$ cat src/rtl/hdmi_pkg.sv
// Shared types for the HDMI sync decoder: decoder FSM states and error codes.
// Latency: n/a (types and constants only).
// Backpressure: n/a.
package hdmi_pkg;

    // Decoder states: wait for a first vsync, vertical blank, horizontal blank, active pixels
    typedef enum logic [1:0] {
        ST_SEEK   = 2'd0,
        ST_VBLANK = 2'd1,
        ST_BLANK  = 2'd2,
        ST_ACTIVE = 2'd3
    } dec_state_t;

    // Error codes reported on err_code_o, listed from highest to lowest reporting priority
    localparam logic [1:0] ERR_VDE_SYNC = 2'd0;
    localparam logic [1:0] ERR_OVERFLOW = 2'd3;
    localparam logic [1:0] ERR_WIDTH    = 2'd1;
    localparam logic [1:0] ERR_HEIGHT   = 2'd2;

endpackage

$ cat src/rtl/hdmi_geom_checker.sv
// Frame geometry tracker: per-frame reference width, width/height mismatch detection, lock counter.
// Latency: mismatch flags are combinational from the strobes; meas_*/locked update on the strobe edge.
// Backpressure: none; strobes are consumed in the cycle they arrive.
module hdmi_geom_checker #(
    parameter int XWidth     = 12,
    parameter int YWidth     = 12,
    parameter int LockFrames = 2
) (
    input  logic              clk_i,
    input  logic              rst_i,
    input  logic              frame_begin,
    input  logic              line_end,
    input  logic [XWidth-1:0] width,
    input  logic              frame_end,
    input  logic [YWidth-1:0] height,
    input  logic              ext_err,
    output logic              width_mis,
    output logic              height_mis,
    output logic [XWidth-1:0] meas_width,
    output logic [YWidth-1:0] meas_height,
    output logic              locked
);

    // LockFrames is at most 15, so four bits always hold the saturated count
    localparam int CntW = 4;
    localparam logic [CntW-1:0] LockCnt = CntW'(LockFrames);

    logic [XWidth-1:0] ref_width;
    logic              first_line;
    logic              frame_bad;
    logic              has_ref;
    logic [CntW-1:0]   stable_cnt;
    logic [CntW-1:0]   stable_next;
    logic [XWidth-1:0] frame_width;
    logic              frame_ok;
    logic              frame_good;
    logic              same_geom;
    logic              err_any;

    // Mismatch detection and next value of the stable-frame counter
    always_comb begin
        width_mis   = line_end & ~first_line & (width != ref_width);
        // A frame closed by vsync during its first line has not latched a reference yet
        frame_width = (line_end & first_line) ? width : ref_width;
        // A frame with no lines at all carries no geometry and is ignored
        frame_ok    = frame_end & (height != '0);
        height_mis  = frame_ok & has_ref & (height != meas_height);
        err_any     = ext_err | width_mis | height_mis;
        frame_good  = frame_ok & ~frame_bad & ~ext_err & ~width_mis;
        same_geom   = (frame_width == meas_width) && (height == meas_height);
        stable_next = stable_cnt;
        if (err_any) begin
            stable_next = '0;
        end else if (frame_good) begin
            if (!has_ref || same_geom) begin
                if (stable_cnt != LockCnt) begin
                    stable_next = stable_cnt + 1'b1;
                end
            end else begin
                // New geometry without an error: this frame becomes the first stable one
                stable_next = CntW'(1);
            end
        end
    end

    // Reference, frame quality, published geometry and lock state
    always_ff @(posedge clk_i or posedge rst_i) begin
        if (rst_i) begin
            ref_width   <= '0;
            first_line  <= 1'b0;
            frame_bad   <= 1'b0;
            has_ref     <= 1'b0;
            stable_cnt  <= '0;
            meas_width  <= '0;
            meas_height <= '0;
            locked      <= 1'b0;
        end else begin
            stable_cnt <= stable_next;
            locked     <= (stable_next == LockCnt);
            if (frame_begin) begin
                first_line <= 1'b1;
                frame_bad  <= 1'b0;
            end else begin
                if (line_end) begin
                    first_line <= 1'b0;
                    if (first_line) begin
                        ref_width <= width;
                    end
                end
                if (ext_err | width_mis) begin
                    frame_bad <= 1'b1;
                end
            end
            if (frame_good) begin
                meas_width  <= frame_width;
                meas_height <= height;
                has_ref     <= 1'b1;
            end
        end
    end

endmodule

$ cat src/rtl/hdmi_sync_decoder.sv
// Recovers pixel coordinates from vsync/hsync/vde, measures geometry, reports lock and errors.
// Latency: 1 cycle from a sampled vde_i to pixel_valid_o; all outputs registered.
// Backpressure: none; every input sample is consumed, the stream cannot be stalled.
module hdmi_sync_decoder
    import hdmi_pkg::*;
#(
    parameter int XWidth     = 12,
    parameter int YWidth     = 12,
    parameter int LockFrames = 2
) (
    input  logic              clk_i,
    input  logic              rst_i,
    input  logic              vsync_i,
    input  logic              hsync_i,
    input  logic              vde_i,
    output logic              pixel_valid_o,
    output logic [XWidth-1:0] x_o,
    output logic [YWidth-1:0] y_o,
    output logic              frame_start_o,
    output logic              line_end_o,
    output logic [XWidth-1:0] meas_width_o,
    output logic [YWidth-1:0] meas_height_o,
    output logic              locked_o,
    output logic              error_o,
    output logic [1:0]        err_code_o
);

    localparam logic [XWidth-1:0] XMax = '1;
    localparam logic [YWidth-1:0] YMax = '1;

    dec_state_t        state;
    logic [XWidth-1:0] x_cnt;
    logic [YWidth-1:0] y_cnt;
    logic              synced;

    logic              pix_ok;
    logic              err_sync;
    logic              pixel;
    logic              line_end;
    logic              frame_end;
    logic              frame_begin;
    logic              x_ovf;
    logic              y_ovf;
    logic              ext_err;
    logic [XWidth-1:0] x_pix;
    logic [YWidth-1:0] y_next;
    logic              width_mis;
    logic              height_mis;

    // Classify the current input sample against the decoder state
    always_comb begin
        pix_ok      = vde_i & ~hsync_i & ~vsync_i;
        // Nothing is reported until the first vertical blank has completed
        err_sync    = vde_i & (hsync_i | vsync_i) & synced;
        pixel       = 1'b0;
        line_end    = 1'b0;
        frame_end   = 1'b0;
        frame_begin = 1'b0;
        x_ovf       = 1'b0;
        y_ovf       = 1'b0;
        x_pix       = x_cnt;
        case (state)
            ST_VBLANK: frame_begin = ~vsync_i;
            ST_BLANK: begin
                if (vsync_i) begin
                    frame_end = 1'b1;
                end else if (pix_ok) begin
                    pixel = 1'b1;
                    x_pix = '0;
                end
            end
            ST_ACTIVE: begin
                if (pix_ok) begin
                    pixel = 1'b1;
                    x_ovf = (x_cnt == XMax - 1'b1);
                end else begin
                    // vsync arriving mid-line closes both the line and the frame
                    line_end  = 1'b1;
                    frame_end = vsync_i;
                    y_ovf     = (y_cnt == YMax - 1'b1);
                end
            end
            default: ;
        endcase
        y_next = y_cnt;
        if (line_end && (y_cnt != YMax)) begin
            y_next = y_cnt + 1'b1;
        end
        ext_err = err_sync | x_ovf | y_ovf;
    end

    // Decoder FSM, coordinate counters and registered outputs
    always_ff @(posedge clk_i or posedge rst_i) begin
        if (rst_i) begin
            state         <= ST_SEEK;
            x_cnt         <= '0;
            y_cnt         <= '0;
            synced        <= 1'b0;
            pixel_valid_o <= 1'b0;
            x_o           <= '0;
            y_o           <= '0;
            frame_start_o <= 1'b0;
            line_end_o    <= 1'b0;
            error_o       <= 1'b0;
            err_code_o    <= '0;
        end else begin
            pixel_valid_o <= pixel;
            frame_start_o <= pixel && (state == ST_BLANK) && (y_cnt == '0);
            line_end_o    <= line_end;
            if (pixel) begin
                x_o <= x_pix;
                y_o <= y_cnt;
            end
            error_o <= ext_err | width_mis | height_mis;
            if (err_sync) begin
                err_code_o <= ERR_VDE_SYNC;
            end else if (x_ovf | y_ovf) begin
                err_code_o <= ERR_OVERFLOW;
            end else if (width_mis) begin
                err_code_o <= ERR_WIDTH;
            end else if (height_mis) begin
                err_code_o <= ERR_HEIGHT;
            end else begin
                err_code_o <= '0;
            end
            case (state)
                ST_SEEK: begin
                    if (vsync_i) begin
                        state <= ST_VBLANK;
                    end
                end
                ST_VBLANK: begin
                    if (!vsync_i) begin
                        state  <= ST_BLANK;
                        x_cnt  <= '0;
                        y_cnt  <= '0;
                        synced <= 1'b1;
                    end
                end
                ST_BLANK: begin
                    if (vsync_i) begin
                        state <= ST_VBLANK;
                    end else if (pix_ok) begin
                        state <= ST_ACTIVE;
                        x_cnt <= XWidth'(1);
                    end
                end
                ST_ACTIVE: begin
                    if (pix_ok) begin
                        if (x_cnt != XMax) begin
                            x_cnt <= x_cnt + 1'b1;
                        end
                    end else begin
                        y_cnt <= y_next;
                        state <= vsync_i ? ST_VBLANK : ST_BLANK;
                    end
                end
                default: state <= ST_SEEK;
            endcase
        end
    end

    hdmi_geom_checker #(
        .XWidth    (XWidth),
        .YWidth    (YWidth),
        .LockFrames(LockFrames)
    ) u_geom (
        .clk_i      (clk_i),
        .rst_i      (rst_i),
        .frame_begin(frame_begin),
        .line_end   (line_end),
        .width      (x_cnt),
        .frame_end  (frame_end),
        .height     (y_next),
        .ext_err    (ext_err),
        .width_mis  (width_mis),
        .height_mis (height_mis),
        .meas_width (meas_width_o),
        .meas_height(meas_height_o),
        .locked     (locked_o)
    );

endmodule
$ cat config.mk
export PLATFORM = asap7
export DESIGN_NAME = hdmi_sync_decoder
export DESIGN_NICKNAME = d
export VERILOG_FILES = /design/src/rtl/hdmi_pkg.sv /design/src/rtl/hdmi_geom_checker.sv /design/src/rtl/hdmi_sync_decoder.sv
export SDC_FILE = /design/constraint.sdc
export NUM_CORES = 1
export LEC_CHECK = 0
export BUFFER_PORTS_ARGS = -buffer_cell BUFx2_ASAP7_75t_R
export CORE_MARGIN = 2
export CORE_UTILIZATION = 45
export CORNER = BC
export DETAILED_ROUTE_END_ITERATION = 10
export PLACE_DENSITY_LB_ADDON = 0.15
export SLEW_MARGIN = 10
export SYNTH_ARGS = -nofsm -noshare
export SYNTH_HDL_FRONTEND = slang
export SYNTH_SLANG_ARGS = --single-unit
export TNS_END_PERCENT = 1
$ cat constraint.sdc
# times in ps, capacitances in fF
create_clock -name clk_i -period 390 [get_ports clk_i]
set_input_delay 39 -clock clk_i [delete_from_list [all_inputs] [get_ports clk_i]]
set_output_delay 39 -clock clk_i [all_outputs]
set_load 1 [all_outputs]
# Word-level counts from Yosys, hierarchy flattened
# Index checks and enable logic that the tools add are counted.
# word_totals
wordCells	132
ramBits	0
romBits	0
latchBits	0
out_inout_bits	55
input_bits	5
memories	0
regBits	101
# op_classes
n_eq_ne	21
mux	45
div_mod_pow	0
n_lt_le_gt_ge	0
shifts	0
n_bitwise	26
n_mul	0
n_reduce_logical	18
add_sub_neg	3
# op_table
cell	n
$mux 12	11
$pmux 12 s3	1
$add 12x1->12 const B	2
$eq 12x12->1	2
$eq 12x12->1 const B	2
$ne 12x12->1	2
$ne 12x12->1 const B	2
$pmux 12 s2	1
$mux 2	10
$mux 4	4
$mux 1	15
$ne 2x2->1 const B	7
$and 1x1->1	13
$logic_not 12->1	1
$reduce_bool 12->1	1
$pmux 2 s4	1
$not 1->1	7
$or 1x1->1	6
$reduce_and 3->1	2
$reduce_and 6->1	1
$reduce_bool 2->1	3
$add 4x1->4 const B	1
$eq 2x2->1 const B	2
$eq 4x2->1 const B	1
other kinds (11)	15

# Depth between registers and ports, before layout
# Gate-level depths: netlist of the first run.
# logic_depth
word_depth	15
mapped_depth	13
mapped_depth_nobuf	10

# Cells and area by module
# A second synthesis of the first run with hierarchy kept.
# unflattened
hier_cells	674
area_unflattened_um2	91.198
# modules_own_cells
module	cells_per_inst	seq_area_each_um2	area_per_inst_um2	n_inst
hdmi_sync_decoder	332	21.608	45.927	1
hdmi_geom_checker	342	16.680	45.271	1

# Least setup slack after synthesis of the first run
# No wires, ideal clock.
# synth_path
path_type	register to register
start	register y_cnt[2]
end	register u_geom.locked
path_stages_with_launch	11
arrival_ps	302.1
required_time_ps	375.0
path_buffers	1
setup_time_ps	15.0
setup_slack_ps	72.9
period_less_slack_ps	317.1
cell_sequence	DFFASRHQNx1 BUFx4f OR4x1 AOI211x1 AND3x1 XNOR2x2 XNOR2x2 OR4x1 OR4x1 OAI21x1 AND4x1
# synth_between
elab_chain_len	11
word_cells_on_any_way	26
classes_between	add/sub: 1; eq/ne: 5; mux: 6; bitwise: 10; reduce/logical: 4
# synth_rtl
item	line	text
from (decl)	hdmi_sync_decoder.sv:33	logic [YWidth-1:0] y_cnt;
from (signal assigned)	hdmi_sync_decoder.sv:154	y_cnt <= y_next;
parallel branches: the longest is 9 deep, another holds $add 12x1->12	n/a	
$mux 4 (*)	hdmi_geom_checker.sv:52	if (err_any) begin
$eq 4x2->1 (*)	hdmi_geom_checker.sv:79	locked <= (stable_next == LockCnt);
to (signal assigned)	hdmi_geom_checker.sv:79	
to (decl)	hdmi_geom_checker.sv:21	output logic locked
# Mark *: on every way between the ends.
# A chain may end at the register's enable or synchronous reset.

# Worst setup path after layout of the first run
# layout_path
start	register state[1]
end	register u_geom.meas_width[1]
# layout_between
elab_chain_len	9
word_cells_on_any_way	21
classes_between	eq/ne: 2; mux: 6; bitwise: 11; reduce/logical: 2
# layout_rtl
item	line	text
from (decl)	hdmi_sync_decoder.sv:31	dec_state_t state;
from (signal assigned)	hdmi_sync_decoder.sv:155	state <= vsync_i ? ST_VBLANK : ST_BLANK;
$eq 2x2->1	hdmi_sync_decoder.sv:62	case (state)
$mux 1	hdmi_sync_decoder.sv:62	
$logic_and 1x1->1	hdmi_sync_decoder.sv:86	if (line_end && (y_cnt != YMax)) begin
$mux 12	hdmi_sync_decoder.sv:86	
$reduce_bool 12->1	hdmi_geom_checker.sv:46	frame_ok = frame_end & (height != '0);
$and 1x1->1	hdmi_geom_checker.sv:46	
$and 1x1->1 (3 in series)	hdmi_geom_checker.sv:49	frame_good = frame_ok & ~frame_bad & ~ext_err & ~width_mis;
to (signal assigned)	hdmi_geom_checker.sv:95	meas_width <= frame_width;
to (decl)	hdmi_geom_checker.sv:19	output logic [XWidth-1:0] meas_width,
# Parallel ways exist; a longest one is shown, timed or not.

==> summary.txt, run 1 <==
status -> completed
Port Buffer Count -> 59
CTS root buf -> BUFx4
share of post-route cells with drive strength above 1 -> 31.2%
HP Class -> in2async
fmax -> 2.83 GHz
CP Launch Point -> state[1]
Fin. Hold Viols -> 0
worst reg2reg startpoint -> state[1]
clock sinks -> 101
largest net degree at the start of global routing -> 59
First-pass DRT Iterations -> 4
relative slew slack -> 50.9%
GP Congestion -> 0.574
wire per inst -> 2.03 µm
clock power share -> 18.4%
drt via density -> 6.78
largest area contributor in the netlist -> DFFASRHQNx1
Detail Route Antenna Nets -> 0
cells after synthesis -> 582
ant diodes -> 0
Place WS -> 41.1 ps
# setup viols final -> 0
Max Cap Violations -> 0
Synth top area share -> 45.2%
GRT overflow -> 0
routed wire length -> 1.71 mm
WHS -> 12.7 ps
Starting Density -> 45.9%
GRT Util Overall -> 6.56%
Remaining DRCs -> 0
first-pass GRT wire length -> 2.70 mm
Rows -> 50
CTS tree -> built
maximum VDD drop -> 3.62 mV
initial DRC count -> 139
Warnings, synthesis -> 1
Primary FF master, synth -> DFFASRHQNx1
Layout Utilization -> 52.5%
core area -> 184 µm²
final worst setup slack -> 37.2 ps
worst slew pin tran -> 157 ps
Synth Register Bits -> 101
Synth area leaders -> DFFASRHQNx1 45%, XNOR2x2 8.0%, INVx1 4.3%
Seq/Total Area, Yosys -> 45.2%
syn_area_per_cell -> 0.145 µm²
Final HPWL DP -> 1.29 mm
Comb pwr share -> 40.4%
CP Max Fanout -> 30
internal power -> 902 µW
clock buffer count from CTS -> 9
NetSw -> 461 µW
CTS clk-pin slew, worst paths -> 23 ps
required time worst endpoint -> 428 ps
Switching Share -> 33.9%
Chip Height -> 17.7 µm
fin crit share -> 90.5%
synth unique cells -> 44
nets -> 738
Crit path arrival time -> 391 ps
sequential power share -> 41.2%
asr flop ratio synth -> 100%
Mapped Area -> 84.7 µm²
setup TNS -> 0 ps
Pwr Density -> 14100 nW/µm²
Reg2Reg Depth -> 9
startpoint types -> register
die width -> 17.7 µm
Ports -> 60
RSZ-0062 raised after global routing -> false
Final Critical Period -> 353 ps
Clock Skew -> 4.00 ps
fin. max-slew vios -> 0
Setup crit end kind -> register
H-tree depth -> 3
P&R area growth vs syn -> 14.4%
CTS max path bufs -> 2
full die area -> 314 µm²
Leakage Power -> 0.0487 µW
CP Class -> reg2reg
Skew-Pair Late Insertion Delay -> 51 ps
total number of vias -> 5684
vias in the first global route -> 5129
CTS resizes -> 0
-- critical path: stages (launching register included) --
cell	delay [ps]
DFFASRHQNx1	65
OR2x2	32
AOI211x1	29
AND3x4	40
XNOR2x1	21
OR5x1	46
AND2x4	30
BUFx6f	30
NOR2x1	12
AO21x1	13
-- flip-flops by register name, indices dropped and copies added (netlist names) --
register and count:
err_code_o 2, error_o 1, frame_start_o 1, line_end_o 1
pixel_valid_o 1, state 2, synced 1, u_geom.first_line 1
u_geom.frame_bad 1, u_geom.has_ref 1, u_geom.locked 1, u_geom.meas_height 12
u_geom.meas_width 12, u_geom.ref_width 12, u_geom.stable_cnt 4, x_cnt 12
x_o 12, y_cnt 12, y_o 12
-- routing by layer --
layer	wire length [µm]	vias up	global-route usage, %
M2	718	3225	16.3
M4	149	45	2.03
M7	0	-	0
M6	0	0	0
M5	41	0	1.71
M3	795	288	12.1
M1	-	2126	-
-- final cells by class --
cell class	count	area, µm²
clock inverters	3	0.277
well taps	100	2.92
flip-flops and latches	101	38.3
multi-input cells	361	39.7
clock buffers	13	1.74
fillers	995	87.6
tie cells	101	4.42
inverters	85	3.78
repair buffers	74	5.72
-- cell usage in the layout (no fill, tap or decap), drive strengths merged, types with 3 or more instances in the layout --
master and instances:
INV 88, AND2 20, AND4 9, NAND2 23
AND3 32, NAND3 3, OA211 18, AOI21 30
OR2 7, BUF 87, NOR2 38, AO22 4
OAI21 11, OR5 7, AO21 39, DFFASRHQN 101
OR3 12, OA21 36, OR4 9, XNOR2 45
XOR2 3, TIEHI 101
-- power by group through the flow --
stage | Combinational (µW) | Clock [µW] | Sequential [µW]
CTS | 559 | 255 | 562
detailed placement | 556 | 0 | 572
floorplan | 439 | 0 | 558
finish | 551 | 251 | 561
global placement | 554 | 0 | 571
global route | 582 | 266 | 568
-- path summary, 6_finish.rpt --
check                                            end  slack, ps
worst max register to register  u_geom.meas_width[1]         37
worst max-delay path            u_geom.meas_width[1]         37
worst min register to register                synced         37
min in group clk_i                          state[1]         15
worst min-delay path                         x_o[11]         13
max in group asynchronous                   y_cnt[4]        288
-- what timing repair did --
item                      in CTS  in global routing
hold buffers                   1                  0
setup buffers                  0                  0
hold endpoints to repair       1                  0
-- cells in the mapped netlist, types with 3 or more instances --
| library cell | n |
|---|---|
| AND2x2 | 19 |
| AND3x1 | 30 |
| AND4x1 | 9 |
| AO21x1 | 37 |
| AO22x1 | 4 |
| AOI21x1 | 30 |
| BUFx2 | 22 |
| BUFx3 | 8 |
| DFFASRHQNx1 | 101 |
| INVx1 | 84 |
| NAND2x1 | 23 |
| NAND3x1 | 3 |
| NOR2x1 | 36 |
| OA211x2 | 18 |
| OA21x2 | 36 |
| OAI21x1 | 11 |
| OR2x2 | 7 |
| OR3x1 | 11 |
| OR4x1 | 9 |
| OR5x1 | 7 |
| XNOR2x1 | 3 |
| XNOR2x2 | 42 |
| XOR2x2 | 3 |
-- through the flow --
step / std cells / power (µW) / area, µm²
2_1_floorplan: 682 / 997 / 89.0
3_3_place_gp: 821 / 1120 / 94.8
3_5_place_dp: 821 / 1130 / 94.8
4_1_cts: 838 / 1380 / 96.9
5_1_grt: 838 / 1420 / 96.9
6_report: 838 / 1360 / 96.9
-- kinds of logic (layout without fill, tap and decap cells) --
kind of cell | Yosys count | count (layout) | synth area share, %
AOI/OAI and AO/OA | 149 | 149 | 19.4
and+or+nand+nor | 164 | 164 | 18.4
other | 1 | 101 | 0.0517
xor gates and xnor gates | 48 | 48 | 9.14
DFF | 101 | 101 | 45.2
buffers and inverters | 119 | 175 | 7.78
No activity file was read; power rests on OpenSTA's default activity.
==> run 2: changes to the inputs <==
CELL_PAD_IN_SITES_DETAIL_PLACEMENT = 1   (was not set)
CELL_PAD_IN_SITES_GLOBAL_PLACEMENT = 2   (was not set)
CORE_UTILIZATION = 41   (was 45)
PLACE_DENSITY_LB_ADDON = 0.1   (was 0.15)
==> run 2 against run 1 <==
Via count increased by 0.81%. Cell count increased by 0.48%. Sequential share of layout area fell by 0.12 points. Critical endpoint is now u_geom.locked. Critical path depth stayed put. Power increased by 0.18%. Register-to-register slack got worse by 6 ps. Worst setup slack lost 6.1 ps.
==> summary.txt, run 2 (synthesized netlist as in run 1, its figures left out) <==
Reg2Reg Depth -> 9
maximum VDD drop -> 3.32 mV
M4 Resource Use GR -> 1.75%
most frequent cells in the layout -> 101 x DFFASRHQNx1, 101 x TIEHIx1, 83 x INVx1, 60 x BUFx2, 42 x XNOR2x2
full die area -> 337 µm²
relative slew slack -> 43.6%
Critical Path Slowest Stage Cell -> DFFASRHQNx1
Final HPWL DP -> 1.46 mm
postcts setup bufs -> 0
Detail Route Antenna Nets -> 0
CTS resizes -> 0
Fin. Hold Viols -> 0
Layout Utilization -> 48.4%
fin. max-slew vios -> 0
core area -> 201 µm²
internal power -> 896 µW
FILL cells -> 1330
FF+latch area -> 38.3 µm²
nets -> 739
fin crit share -> 92.0%
drt via density -> 6.81
CTS tree -> built
reg2reg end -> u_geom.locked
largest net degree at the start of global routing -> 49
NetSw -> 469 µW
status -> completed
initial DRC count -> 181
worst slew pin tran -> 181 ps
CP Launch Point -> state[1]
# setup viols final -> 0
routed wire length -> 1.88 mm
final total power -> 1370 µW
first-pass GRT wire length -> 2.97 mm
sequential power share -> 41.1%
M2 usage -> 13.8%
critical path endpoint -> u_geom.locked
First-pass DRT Iterations -> 3
startpoint types -> register
Ports -> 60
fmax -> 2.79 GHz
CP Class -> reg2reg
CP Max Fanout -> 28
vias in the first global route -> 5460
required time worst endpoint -> 428 ps
H-tree depth -> 3
Rows -> 52
Setup crit end kind -> register
CTS clk-pin slew, worst paths -> 23 ps
Max Cap Violations -> 0
wire per inst -> 2.24 µm
worst-path cell chain -> OR2x2 > AOI211x1 > AND3x4 > XNOR2x1 > OR5x1 > AND2x4 > OA211x2 > NOR3x1 > AND4x1
RSZ-0062 raised after global routing -> false
Comb pwr share -> 40.6%
M3 Track Usage GR -> 15.0%
CTS root buf -> BUFx4
Starting Density -> 42.1%
total number of vias -> 5730
Port Buffer Count -> 59
Leakage Power -> 0.0487 µW
die width -> 18.4 µm
CTS max path bufs -> 2
share of post-route cells with drive strength above 1 -> 31.2%
Chip Height -> 18.4 µm
clock power share -> 18.3%
Skew-Pair Late Insertion Delay -> 50 ps
hold path startpoint -> vsync_i
P&R area growth vs syn -> 14.8%
GP Congestion -> 0.543
setup slack, reg-to-reg -> 31 ps
clock buffer count from CTS -> 9
Final Critical Period -> 359 ps
Clock Skew -> 3.86 ps
setup TNS -> 0 ps
ant diodes -> 0
GRT Util Overall -> 6.71%
Switching Share -> 34.4%
clock sinks -> 101
largest stage delay on the critical path -> 66 ps
footprint of the multi-input gates -> 39.7 µm²
GRT overflow -> 0
global routing's busiest layer -> M3
HP Class -> in2reg
Pwr Density -> 14100 nW/µm²
Remaining DRCs -> 0
worst reg2reg startpoint -> state[1]
Crit path arrival time -> 397 ps
[run 2: changes by cell type in the layout (fill, tap and decap cells not counted)]
cell	delta
CKINVDCx5p33	+1
BUFx3	+1
BUFx8	-2
INVx4	+2
INVx3	-1
INVx5	-2
BUFx12	+1
[run 2: layer usage]
metal  routed length, µm  vias to the layer above
M5                    63                        0
M1                     -                     2127
M6                     0                        0
M4                    79                       58
M7                     0                        -
M3                  1030                      187
M2                   708                     3358
[run 2: layout make-up]
type | count | area share (%)
Inverter | 85 | 3.89
Multi-Input combinational cell | 361 | 40.9
Sequential cell | 101 | 39.4
Timing Repair Buffer | 75 | 5.97
Tie cell | 101 | 4.55
Clock buffer | 12 | 1.67
Clock inverter | 3 | 0.510
Tap cell | 104 | 3.12
[run 2: worst max-delay path: cells and delay by family (launching register included)]
kind	cells	cell delay (ps)
AOI/OAI and AO/OA	2	69
xor gates and xnor gates	1	21
DFF	1	66
and+or+nand+nor	6	186
[run 2: worst min-delay path by stage]
| stage | endpoint | slack [ps] | cells past startpoint |
|---|---|---|---|
| 2_1_floorplan | synced | 36 | 1 |
| 3_3_place_gp | synced | 38 | 1 |
| 3_5_place_dp | synced | 37 | 1 |
| 4_1_cts | state[1] | 11 | 3 |
| 5_1_grt | state[1] | 11 | 3 |
| 6_report | state[1] | 13 | 3 |
[run 2: through the flow]
stage	worst slack [ps]	cells	hold WS [ps]	instance area (µm²)
4_1_cts	32.8	842	11.5	97.2
2_1_floorplan	72.9	682	35.7	89.0
3_5_place_dp	36.3	826	37.5	95.0
5_1_grt	24.0	842	10.8	97.2
6_report	31.1	842	13.3	97.2
3_3_place_gp	41.0	826	37.6	95.0
[run 2: what timing repair did]
item                                    in CTS  in global routing
hold endpoints to repair                     1                  0
hold buffers                                 1                  0
endpoints found under the setup margin       0                  0
[run 2: power groups by stage]
stage          Sequential (µW)  Combinational, µW  Clock, µW
6_report                   562                554        249
5_1_grt                    569                585        264
4_1_cts                    563                565        254
3_5_place_dp               574                562          0
3_3_place_gp               572                556          0
2_1_floorplan              558                439          0
==> run 3: changes to the inputs <==
PLACE_DENSITY = 0.8   (was not set)
PLACE_DENSITY_LB_ADDON = not set   (was 0.1)
==> run 3 against run 2 <==
Register-to-register slack worse by 5 ps. Power up 0.14%. Sequential share of layout area hardly changed. First-iteration DRC count down 45%. Die area is the same. Clock power up 2%. Wire length is 2.0% lower. Final area barely moved. Clock skew is 0.68 ps higher. Worst hold slack worse by 2.1 ps. Critical path type unchanged.
==> summary.txt, run 3 (synthesized netlist as in run 1, its figures left out) <==
P&R area growth vs syn -> 14.8%
relative slew slack -> 32.4%
GP Congestion -> 0.534
fmax -> 2.75 GHz
CTS resizes -> 0
RSZ-0062 raised after global routing -> false
clock sinks -> 101
FILL cells -> 1318
WL M3 -> 1.03 mm
M2 WL -> 672 µm
Final Critical Period -> 364 ps
HP Class -> in2async
die width -> 18.4 µm
Crit path arrival time -> 401 ps
Detail Route Antenna Nets -> 0
Max Cap Violations -> 0
Remaining DRCs -> 0
Setup crit end kind -> register
nets -> 739
startpoint types -> register
setup TNS -> 0 ps
drt via density -> 6.75
wire length on M4 -> 95 µm
fin crit share -> 93.3%
share of post-route cells with drive strength above 1 -> 31.3%
Pwr Density -> 14100 nW/µm²
Rows -> 52
Chip Height -> 18.4 µm
Skew-Pair Late Insertion Delay -> 51 ps
Ports -> 60
postcts setup bufs -> 0
most frequent cells in the layout -> 101 x DFFASRHQNx1, 101 x TIEHIx1, 83 x INVx1, 62 x BUFx2, 42 x XNOR2x2
worst slew pin tran -> 216 ps
core area -> 201 µm²
vias in the first global route -> 5453
H-tree depth -> 3
largest net degree at the start of global routing -> 81
CTS root buf -> BUFx4
CTS clk-pin slew, worst paths -> 22 ps
CTS tree -> built
top sig layer -> M5
Final HPWL DP -> 1.42 mm
required time worst endpoint -> 427 ps
CP Class -> reg2reg
initial DRC count -> 100
GRT overflow -> 0
# setup viols final -> 0
full die area -> 337 µm²
total number of vias -> 5694
Port Buffer Count -> 59
maximum VDD drop -> 4.10 mV
CP Max Fanout -> 28
wire per inst -> 2.19 µm
First-pass DRT Iterations -> 3
WHS -> 11.2 ps
Leakage Power -> 0.0487 µW
Fin. Hold Viols -> 0
GRT Util Overall -> 6.58%
fin. max-slew vios -> 0
Starting Density -> 42.1%
post-cts hold buffer count -> 2
ant diodes -> 0
Clock Skew -> 4.55 ps
routed wire length -> 1.85 mm
clock buffer count from CTS -> 9
CTS max path bufs -> 2
first-pass GRT wire length -> 2.91 mm
status -> completed
[run 3: changes by cell type in the layout (fill, tap and decap cells not counted), sizes merged]
cell,previous run,this run
BUF,87,88
[run 3: layer usage]
metal  global-route usage [%]  vias to the layer above
M1                          -                     2127
M2                       13.3                     3303
M3                       15.1                      207
M4                       1.45                       57
M5                       1.80                        0
M6                          0                        0
M7                          0                        -
[run 3: per-stage QoR]
stage / area (µm²) / instances / utilization, % / setup WS (ps) / total power (µW)
floorplan: 89.0 / 682 / - / 72.9 / 997
global route: 97.2 / 843 / 48.4 / 14.8 / 1420
CTS: 97.2 / 843 / 48.4 / 29.8 / 1380
finish: 97.2 / 843 / 48.4 / 26.2 / 1370
detailed placement: 94.9 / 825 / 47.2 / 34.7 / 1130
global placement: 94.9 / 825 / 47.2 / 39.2 / 1130
[run 3: final cells by class]
type	instances	area [µm²]	share of cell area (%)
well taps	104	3.03	3.12
flip-flops and latches	101	38.3	39.4
clock inverters	3	0.481	0.495
clock buffers	13	1.69	1.74
tie cells	101	4.42	4.54
inverters	85	3.78	3.88
repair buffers	75	5.79	5.95
multi-input cells	361	39.7	40.9
[run 3: path summary, 6_finish.rpt]
path	startpoint	to	slack (ps)	cells past startpoint
max in group asynchronous	rst_i	y_cnt[11]	269	4
setup reg to reg	y_cnt[3]	u_geom.locked	26	9
hold reg to reg	synced	synced	37	1
min in group clk_i	vsync_i	state[1]	13	3
hold / removal	rst_i	u_geom.meas_width[4]	11	3
setup / recovery	y_cnt[3]	u_geom.locked	26	9
[run 3: where the power goes]
group	switching (µW)	internal, µW
clock	138	116
combinational	230	321
sequential	100	462
total	468	899
[run 3: critical path, stage by stage, from the launching register on]
cell and delay (ps):
DFFASRHQNx1 64, OR4x1 38, AOI211x1 40, AND3x4 32
XNOR2x1 14, OR5x1 45, AND2x4 34, OA211x2 41
NOR3x1 11, AND4x1 23
